--- src/rtl/neuron_feeder.sv ---
// neuron_feeder: sequencer on the initiator side of a single MAC neuron's stream.
// It keeps a K-entry (w,x) buffer loaded through a write port. On start it clears
// the neuron, streams len pairs with n_inptReady high, runs one bias cycle, then
// captures n_out and offers it on a valid/ready result handshake.
//
// Ports:
//   clk, rst                  clock; asynchronous active-low reset (0 = asserted)
//   load_we/addr/w/x          buffer write port, honoured only while idle
//   start, len, b_in          begin an evaluation of len pairs (clamped to K) with bias b_in
//   busy                      high whenever not idle
//   n_rst, n_inptReady        neuron sync clear and input strobe
//   n_w, n_x, n_b             neuron operands; n_b is the bias latched at start
//   n_out                     neuron output (combinational on the neuron side)
//   result, result_valid,     captured neuron output and its handshake
//   result_ready
module neuron_feeder #(
  parameter int unsigned N  = 10,
  parameter int unsigned Q  = 9,
  parameter int unsigned K  = 8,
  parameter int unsigned AW = 3
) (
  input  logic          clk,
  input  logic          rst,
  input  logic          load_we,
  input  logic [AW-1:0] load_addr,
  input  logic [N-1:0]  load_w,
  input  logic [N-1:0]  load_x,
  input  logic          start,
  input  logic [AW:0]   len,
  input  logic [N-1:0]  b_in,
  output logic          busy,
  output logic          n_rst,
  output logic          n_inptReady,
  output logic [N-1:0]  n_w,
  output logic [N-1:0]  n_x,
  output logic [N-1:0]  n_b,
  input  logic [N-1:0]  n_out,
  output logic [N-1:0]  result,
  output logic          result_valid,
  input  logic          result_ready
);

  // Parameter sanity: Q is a contract with the driven neuron, the buffer must fit AW.
  if (Q >= N || K < 1 || K > (1 << AW)) begin : g_cfg_check
    $error("neuron_feeder: inconsistent parameters (need Q < N and 1 <= K <= 2**AW)");
  end

  localparam logic [2:0] S_IDLE    = 3'd0;
  localparam logic [2:0] S_CLEAR   = 3'd1;
  localparam logic [2:0] S_STREAM  = 3'd2;
  localparam logic [2:0] S_BIAS    = 3'd3;
  localparam logic [2:0] S_CAPTURE = 3'd4;
  localparam logic [2:0] S_DONE    = 3'd5;

  localparam logic [AW:0] LEN_MAX = (AW+1)'(K);
  localparam logic [AW:0] IDX_ONE = (AW+1)'(1);

  // Weight/input buffer; contents deliberately survive reset.
  logic [N-1:0] w_mem [K];
  logic [N-1:0] x_mem [K];

  logic [2:0]   state_q, state_d;
  logic [AW:0]  idx_q, idx_d;
  logic [AW:0]  len_q, len_d;
  logic [N-1:0] b_q, b_d;
  logic [N-1:0] result_q, result_d;

  logic         busy_q, busy_d;
  logic         n_rst_q, n_rst_d;
  logic         n_inpt_ready_q, n_inpt_ready_d;
  logic [N-1:0] n_w_q, n_w_d;
  logic [N-1:0] n_x_q, n_x_d;
  logic         result_valid_q, result_valid_d;

  logic         load_ok;

  // Buffer writes only land while idle and in range.
  assign load_ok = load_we && (state_q == S_IDLE) && ({1'b0, load_addr} < LEN_MAX);

  always_ff @(posedge clk) begin
    if (load_ok) begin
      w_mem[load_addr] <= load_w;
      x_mem[load_addr] <= load_x;
    end
  end

  // Next-state and next-output logic; outputs are decoded from the next state so
  // the registered copies line up with the state they describe.
  always_comb begin
    state_d        = state_q;
    idx_d          = idx_q;
    len_d          = len_q;
    b_d            = b_q;
    result_d       = result_q;
    busy_d         = 1'b0;
    n_rst_d        = 1'b1;
    n_inpt_ready_d = 1'b0;
    n_w_d          = '0;
    n_x_d          = '0;
    result_valid_d = 1'b0;

    case (state_q)
      S_IDLE: begin
        if (start) begin
          len_d   = (len > LEN_MAX) ? LEN_MAX : len;
          b_d     = b_in;
          state_d = S_CLEAR;
        end
      end
      S_CLEAR: begin
        idx_d   = '0;
        state_d = (len_q == '0) ? S_BIAS : S_STREAM;
      end
      S_STREAM: begin
        idx_d = idx_q + IDX_ONE;
        // Leave after the cycle that presented entry len-1.
        if (idx_q + IDX_ONE == len_q) begin
          state_d = S_BIAS;
        end
      end
      S_BIAS: begin
        state_d = S_CAPTURE;
      end
      S_CAPTURE: begin
        // The neuron took the bias on the previous edge, so n_out is final here.
        result_d = n_out;
        state_d  = S_DONE;
      end
      S_DONE: begin
        if (result_ready) begin
          state_d = S_IDLE;
        end
      end
      default: begin
        state_d = S_IDLE;
      end
    endcase

    busy_d         = (state_d != S_IDLE);
    n_rst_d        = (state_d == S_IDLE) || (state_d == S_CLEAR);
    n_inpt_ready_d = (state_d == S_STREAM);
    result_valid_d = (state_d == S_DONE);
    if (state_d == S_STREAM) begin
      n_w_d = w_mem[idx_d[AW-1:0]];
      n_x_d = x_mem[idx_d[AW-1:0]];
    end
  end

  // State, sequencing and output registers.
  always_ff @(posedge clk or negedge rst) begin
    if (!rst) begin
      state_q        <= S_IDLE;
      idx_q          <= '0;
      len_q          <= '0;
      b_q            <= '0;
      result_q       <= '0;
      busy_q         <= 1'b0;
      n_rst_q        <= 1'b1;
      n_inpt_ready_q <= 1'b0;
      n_w_q          <= '0;
      n_x_q          <= '0;
      result_valid_q <= 1'b0;
    end else begin
      state_q        <= state_d;
      idx_q          <= idx_d;
      len_q          <= len_d;
      b_q            <= b_d;
      result_q       <= result_d;
      busy_q         <= busy_d;
      n_rst_q        <= n_rst_d;
      n_inpt_ready_q <= n_inpt_ready_d;
      n_w_q          <= n_w_d;
      n_x_q          <= n_x_d;
      result_valid_q <= result_valid_d;
    end
  end

  assign busy         = busy_q;
  assign n_rst        = n_rst_q;
  assign n_inptReady  = n_inpt_ready_q;
  assign n_w          = n_w_q;
  assign n_x          = n_x_q;
  assign n_b          = b_q;
  assign result       = result_q;
  assign result_valid = result_valid_q;

endmodule

--- config.mk ---
export PLATFORM = ihp-sg13g2
export DESIGN_NAME = neuron_feeder
export DESIGN_NICKNAME = d
export VERILOG_FILES = /design/src/rtl/neuron_feeder.sv
export SDC_FILE = /design/constraint.sdc
export NUM_CORES = 1
export LEC_CHECK = 0
export BUFFER_PORTS_ARGS = -buffer_cell sg13g2_buf_2
export CAP_MARGIN = 0
export CORE_MARGIN = 20
export CORE_UTILIZATION = 55
export CTS_CLUSTER_SIZE = 5
export DETAILED_ROUTE_END_ITERATION = 16
export GPL_TIMING_DRIVEN = 0
export PLACE_DENSITY = 0.84
export SYNTH_ARGS = -nofsm -noshare
export SYNTH_HDL_FRONTEND = slang
export SYNTH_SLANG_ARGS = --single-unit
--- constraint.sdc ---
create_clock -name clk -period 1.72 [get_ports clk]
set_clock_uncertainty 0.05 [all_clocks]
set_input_delay 0.258 -clock clk [delete_from_list [all_inputs] [get_ports clk]]
set_output_delay 0.258 -clock clk [all_outputs]
set_load 0.02 [all_outputs]
# == Word-level counts from Yosys, hierarchy flattened ==
# Memories as Yosys holds them, arrays and structs flattened.
# Cells that the tools add are included.
# word_totals
mem_bits_rw,160
in_bits,52
reg_bits,55
n_memories,2
# mem_list
memory,depth,word_bits,read_ports,rd_clocked_by_memory_dff,write_ports,line,text
w_mem,8,10,1,0,1,59,logic [N-1:0] w_mem [K];
x_mem,8,10,1,0,1,60,logic [N-1:0] x_mem [K];
# op_classes
n_eq_ne,9
add_sub_neg,1
order_cmp,1
reduce_logical,8
mux,11
# op_table
operator,n
$mux W10,2
$pmux W3 S6,1
$eq A3 B2 Y1 const B,3
$eq A3 B3 Y1 const B,3
$mux W3,3
$pmux W4 S2,1
$eq A3 B1 Y1 const B,2
$logic_not A3 Y1,2
$add A4 B1 Y4 const B,1
$eq A4 B4 Y1,1
$gt A4 B4 Y1 const B,1
$logic_not A4 Y1,1
$mux W4,1
$mux W1,3
$reduce_bool A3 Y1,1
$reduce_and A2 Y1,1
$reduce_bool A2 Y1,1
$logic_and A1 B1 Y1,1
$logic_or A1 B1 Y1,1

# == Logic depth before layout (Yosys ltp) ==
# Gate-level depths: netlist of the first run.
# logic_depth
ltp_word,6
mapped_depth,10

# == Worst setup path after synthesis of the first run ==
# No wires, ideal clock.
# synth_timing
path_type,register to register
startpoint,register state_q[0]
endpoint,"register n_x_q[0], in the netlist n_x[0]"
path_stages_with_launch,10
slack_ps,405
setup_time_ps,117
arrival_ps,1148
path_cell_list,dfrbpq_1 > buf_16 > nor2_2 > a22oi_1 > o21ai_1 > buf_2 > buf_8 > mux2_1 > mux4_1 > and2_1
# synth_between
elab_chain_len,4
word_cells_on_any_way,14
# synth_lines
element,line,text
"start, declared",62,"logic [2:0] state_q, state_d;"
"start signal, assigned",164,state_q <= state_d;
$eq A3 B2 Y1 (tied with other cells),102,case (state_q)
$pmux W4 S2 or $pmux W3 S6 (tied branches),102,
$mem_v2 Z8 W10 or $eq A3 B2 Y1 (tied branches),--,
$mux W10 (*),143,if (state_d == S_STREAM) begin
via n_x_d[0],72,"logic [N-1:0] n_x_q, n_x_d;"
"end signal, assigned",173,n_x_q <= n_x_d;
"end, declared",72,
# Mark *: on every way through the listed nets, which the timed path passes. The rest lies on a longest branch.
# A chain may end at the register's enable or synchronous reset.

# == Final worst setup path of the first run ==
# layout_timing
startpoint,register state_q[2]
endpoint,"register n_w_q[0], in the netlist n_w[0]"
# layout_between
elab_chain_len,4
word_cells_on_any_way,14
# layout_lines
element,line,text
$eq A3 B2 Y1 or $eq A3 B1 Y1 (tied branches),102,
$pmux W4 S2 (*),102,
via idx_d[2],63,"logic [AW:0] idx_q, idx_d;"
$mem_v2 Z8 W10 (*),--,
$mux W10 (*),143,
via n_w_d[0],71,"logic [N-1:0] n_w_q, n_w_d;"
"end signal, assigned",172,n_w_q <= n_w_d;
"end, declared",71,
# Marked as above.

==> results of run 1 <==
==> report_power, final <==
group / switching [mW] / internal [mW] / total [mW]
Combinational: 3.75 / 4.43 / 8.17
Sequential: 0.929 / 9.91 / 10.8
Clock: 1.79 / 4.40 / 6.20
==> how the worst min path moves through the flow <==
stage	from	slack [ns]	depth (start not counted)	to
2_1_floorplan	len_q[0]$_DFFE_PN0P_	0.23	2	len_q[0]$_DFFE_PN0P_
4_1_cts	len[1]	0.06	3	len_q[1]$_DFFE_PN0P_
5_1_grt	len[1]	0.06	3	len_q[1]$_DFFE_PN0P_
3_3_place_gp	len_q[0]$_DFFE_PN0P_	0.26	2	len_q[0]$_DFFE_PN0P_
6_report	len[1]	0.09	3	len_q[1]$_DFFE_PN0P_
3_5_place_dp	len_q[0]$_DFFE_PN0P_	0.25	2	len_q[0]$_DFFE_PN0P_
==> layer usage <==
metal | share of wire | global-route usage | up-vias
Metal2 | 0.52 | 0.259 | 3586
Metal3 | 0.43 | 0.161 | 291
Metal1 | - | - | 3819
Metal5 | 0 | 0 | -
Metal4 | 0.049 | 0.00531 | 0
==> per-stage QoR <==
| stage | std cells | TNS [ns] | utilization | setup slack [ns] |
|---|---|---|---|---|
| floorplan | 1044 | 0 | - | 0.405 |
| global placement | 1119 | 0 | 0.623 | 0.180 |
| detailed placement | 1183 | -14.96 | 0.636 | -0.315 |
| CTS | 1245 | 0 | 0.714 | 0.000838 |
| global route | 1246 | -0.00347 | 0.719 | -0.00185 |
| finish | 1246 | 0 | 0.719 | 0.0375 |
==> cell usage in the layout (no fill, tap or decap), types with 3 or more instances in the layout <==
master and n:
mux2_1 220, dfrbpq_1 215, tiehi 160, buf_2 132, nor2_1 80, o21ai_1 52
buf_16 49, nand3_1 47, nand2_1 46, buf_1 46, nand2b_1 43, buf_8 32
buf_4 26, and2_1 21, mux4_1 20, inv_1 8, nor2_2 8, xnor2_1 5
nor3_2 5, a22oi_1 4, nor2b_1 3, or2_1 3
==> what timing repair did <==
action	4_1_cts	5_1_grt
pin swaps	2	5
gates resized for setup	58	39
endpoints found under the setup margin	84	87
setup buffers	5	1
==> layout make-up <==
type | count | area, µm² | area share
sequential | 215 | 10500 | 0.432
clock buffer | 57 | 2390 | 0.0981
timing repair buffer | 145 | 1500 | 0.0614
tie | 160 | 1160 | 0.0477
multi-input combinational | 578 | 7740 | 0.318
inverter | 8 | 43.5 | 0.00179
buffer | 83 | 1000 | 0.0411
==> worst reg2reg max path, delay by kind of cell, from the launching register on <==
kind / cells / stage delay, ns
buffers and inverters: 4 / 0.48
muxes: 1 / 0.29
DFF: 1 / 0.16
AOI/OAI and AO/OA: 1 / 0.12
and+or+nand+nor: 4 / 0.49
==> kinds of logic after synthesis <==
group                  after synthesis  synth area share
AO/OA/AOI/OAI                       62            0.0305
XOR/XNOR                             6           0.00452
buffers and inverters               91            0.0522
flip-flops                         215             0.547
multiplexers                       241             0.248
other                                1          0.000377
AND/OR/NAND/NOR                    269             0.118
==> registers in the layout, summed over array words and instances, names as in the netlist <==
signal,flops
n_inptReady,1
result,10
n_rst,1
n_b,10
n_w,10
busy,1
idx_q,4
n_x,10
len_q,4
result_valid,1
w_mem,80
state_q,3
x_mem,80
==> results.yml, run 1 <==
synth:
  synth_seq_area_share: 0.547
  syn_area_per_cell_um2: 21.8
  netlist_top_cells_area: "dfrbpq_1, mux2_1, mux4_1, nor2_1, o21ai_1"
  synth_top_area_share: 0.547
  syn_inst: 885
  synth_cell_types: 33
  ys_top_cells_by_count: "mux2_1, dfrbpq_1, nor2_1"
  synth_flop_cell: "dfrbpq_1"
  synth_area_um2: 19300
  synth_top_area_cell: "dfrbpq_1"
  yosys_warnings: 1
  synth-seq-cells: 215
  synthMostInstantiatedCell: "mux2_1"
sta:
  drv_slew: 0
  fmax_ghz: 0.594
  tightest_slew_ns: 0.324
  drv_fanout: 0
  slew_headroom: 0.871
  finalHoldViolCount: 0
  hold_slack_ns: 0.0855
  setup-violations-final: 0
  finalCriticalPeriod_ns: 1.68
  fin_crit_sh: 0.978
detailed_routing:
  via_count: 7696
  wl_metal2_um: 21200
  drc_errors: 0
  post_drt_wl_per_cell_um: 33.0
  wl_metal4_um: 2030
  final_antenna_net_count: 0
  dr.pass1.iters: 4
  vias_per_cell: 6.18
  wl_metal3_um: 17900
  drt_iter0_markers: 513
  wirelength_um: 41100
setup_path:
  cp-start-kind: "flip-flop"
  r2r-start: "state_q[2]$_DFF_PN0_"
  path_class: "flip-flop to flip-flop"
  crit_fanout: 8
  crit_chain: "buf_4, buf_2, or2_1, nor3_1, o21ai_1, nand2_2, buf_4, buf_4, mux4_1, and2_1"
  arrival_ns: 1.83
  slowest_stage: "mux4_1"
  critPathRequiredTime_ns: 1.87
  crit_top_cell: "buf_4"
  ff2ff_path_depth: 10
  path_delay_family: "simple AND/OR/NAND/NOR gates"
  crit_end: "n_w[0]$_DFF_PN0_"
  crit_path_end_kind: "flip-flop"
  crit_path_start: "state_q[2]$_DFF_PN0_"
  r2r_end: "n_w[0]$_DFF_PN0_"
  path_buf_inv: 4
  rrSetupSlack_ns: 0.04
  cp_slowest_stage_delay_ns: 0.28
  crit_cells: 10
global_routing:
  grtUsageTotal: 0.103
  grt_pass1_wl_um: 60200
  antenna_found_initial: 0
  grt_overflow: 0
  grt_pass1_vias: 7847
  grt_start_max_net_pins: 9
pwr:
  leakagePower_nw: 830
  p_per_area_nw_per_um2: 1030
  p_total_mw: 25.2
  ir_worst_vdd_mv: 13.7
clocking:
  clock_latency_ns: 0.31
  cts-buffers-inserted: 52
  cts.clk_slew.worst_paths_ns: 0.02
  tritoncts: "built"
  clockRootBuffer: "buf_8"
  htree_num_levels: 3
  cts_buffer_depth: 3
  clock-sinks: 215
  ctsHoldBuffers: 0
min_path:
  min_path_type: "input port to flip-flop"
floorplan:
  start_util: 0.568
  dieWidth_um: 227
  core_region_area_um2: 33900
  taps: 0
  fp-row-count: 48
  die_height_um: 227
  die_area_um2: 51600
  io_pins: 96
cells_and_area:
  finalNetCount: 1295
  drive_gt1_frac: 0.205
  fillCellCount: 1298
  syn2layout_area_growth_pct: 26.5
  fin_area_um2: 24400
  num_antenna_cells: 0
placed_design:
  port_buffers: 75
  finalWeightedCongestion: 0.516
  dp_hpwl_um: 29000
  place_area_um2: 21600
run:
  maxCapViolations: 0
status:
  status: "finished clean"
Note: power is estimated with default switching activity, not from simulation.
==> run 2: changes to the inputs <==
==> constraint.sdc (replaced) <==
create_clock -name clk -period 1.7 [get_ports clk]
set_clock_uncertainty 0.05 [all_clocks]
set_input_delay 0.255 -clock clk [delete_from_list [all_inputs] [get_ports clk]]
set_output_delay 0.255 -clock clk [all_outputs]
set_load 0.02 [all_outputs]
==> results.yml, run 2 (same netlist as run 1, synthesis figures left out) <==
detailed_routing:
  via_count: 7740
  drc_errors: 0
  drt_iter0_markers: 537
  vias_per_cell: 6.20
  final_antenna_net_count: 0
  wirelength_um: 41700
  dr.pass1.iters: 5
  post_drt_wl_per_cell_um: 33.5
setup_path:
  path_class: "flip-flop to flip-flop"
  crit_chain: "buf_8, buf_4, buf_8, a21oi_1, o21ai_1, buf_4, buf_8, buf_4, mux2_1, mux4_1, and2_1"
  slowest_stage: "mux4_1"
  arrival_ns: 1.82
  crit_fanout: 8
  critPathRequiredTime_ns: 1.85
  cp-start-kind: "flip-flop"
  cp_slowest_stage_delay_ns: 0.22
  crit_path_end_kind: "flip-flop"
  rrSetupSlack_ns: 0.03
run:
  maxCapViolations: 0
clocking:
  cts_buffer_depth: 3
  cts.clk_slew.worst_paths_ns: 0.02
  tritoncts: "built"
  ctsHoldBuffers: 0
  htree_num_levels: 3
  clockRootBuffer: "buf_8"
  cts-buffers-inserted: 52
  clock_latency_ns: 0.31
  clock-sinks: 215
cells_and_area:
  fin_cells: 1248
  layout_commonest_cell: "mux2_1"
  final_cell_mix: "mux2_1, dfrbpq_1, tiehi"
  reg.largest.list: "w_mem x80, x_mem x80"
  drive_gt1_frac: 0.206
  syn2layout_area_growth_pct: 26.9
  finalNetCount: 1297
  num_antenna_cells: 0
placed_design:
  finalWeightedCongestion: 0.516
  port_buffers: 75
  dp.cells: 1183
  dp_hpwl_um: 29000
floorplan:
  core_region_area_um2: 33900
  die_height_um: 227
  dieWidth_um: 227
  taps: 0
  fp-row-count: 48
  die_area_um2: 51600
  start_util: 0.568
  io_pins: 96
pwr:
  ir_worst_vdd_mv: 12.4
  p_per_area_nw_per_um2: 1050
  p_total_mw: 25.6
  leakagePower_nw: 830
sta:
  fin_crit_sh: 0.980
  fmax_ghz: 0.600
  slew_headroom: 0.873
  finalHoldViolCount: 0
  drv_slew: 0
  drv_fanout: 0
  setup-violations-final: 0
  tightest_slew_ns: 0.318
  finalCriticalPeriod_ns: 1.67
status:
  status: "finished clean"
global_routing:
  antenna_found_initial: 0
  grtUsageTotal: 0.104
  grt_pass1_vias: 7846
  grt_start_max_net_pins: 9
  grt_overflow: 0
  grt_pass1_wl_um: 60300
min_path:
  min_path_type: "input port to flip-flop"
## run 2: cell types whose count changed in the layout (fill, tap and decap cells not counted)
cell / before / now
buf_8: 32 / 34
buf_4: 26 / 29
buf_1: 46 / 50
nor2_1: 80 / 78
dfrbpq_1: 215 / 213
dfrbpq_2: 0 / 2
nor2_2: 8 / 10
buf_2: 132 / 125
## run 2: layout make-up
type                            instances  area [µm²]
Timing Repair Buffer                  147        1550
Clock buffer                           57        2390
Inverter                                8        43.5
Sequential cell                       215       10500
Buffer                                 83        1000
Tie cell                              160        1160
Multi-Input combinational cell        578        7750
Fill cell                            1287        9450
## run 2: per-layer routing
layer	global-route usage	wire, µm	up-vias
Metal1	-	-	3823
Metal2	0.259	21800	3600
Metal3	0.162	18000	310
Metal4	0.00531	1840	7
Metal5	0	56	-
## run 2: power by group
group | switching [mW] | internal, mW
Combinational | 3.83 | 4.56
Sequential | 0.950 | 10.0
Clock | 1.82 | 4.46
## run 2: critical path: cells and delay by family (launching register included)
kind            cells  cell delay (ns)
compound gates      2             0.19
buf+inv             6             0.63
flops               1             0.20
mux                 2             0.40
simple gates        1             0.09
## run 2: metrics by stage
step	util	setup TNS, ns	setup WS (ns)	hold WS [ns]	area [µm²]
floorplan	-	0	0.385	0.230	20400
global placement	0.623	0	0.160	0.255	21100
detailed placement	0.636	-16.64	-0.335	0.251	21600
CTS	0.714	0	0.00349	0.0594	24200
global route	0.721	-0.240	-0.0346	0.0530	24400
finish	0.721	0	0.0335	0.0806	24400
## run 2: repair_timing
action,in CTS,in global routing
setup buffers,5,3
resized for setup,64,40
endpoints found under the setup margin,84,97
pin swaps,2,3
## run 2: path summary, 6_finish.rpt
kind                                       startpoint                    end  cells after the start
worst max-delay path             state_q[1]$_DFF_PN0_       n_w[0]$_DFF_PN0_                     11
worst min-delay path                           len[1]   len_q[1]$_DFFE_PN0P_                      3
worst max register to register   state_q[1]$_DFF_PN0_       n_w[0]$_DFF_PN0_                     11
worst min register to register  x_mem[2][6]$_DFFE_PP_  x_mem[2][6]$_DFFE_PP_                      1
max in group asynchronous                         rst        n_rst$_DFF_PN1_                      4
min in group asynchronous                         rst  result[2]$_DFFE_PN0P_                      2
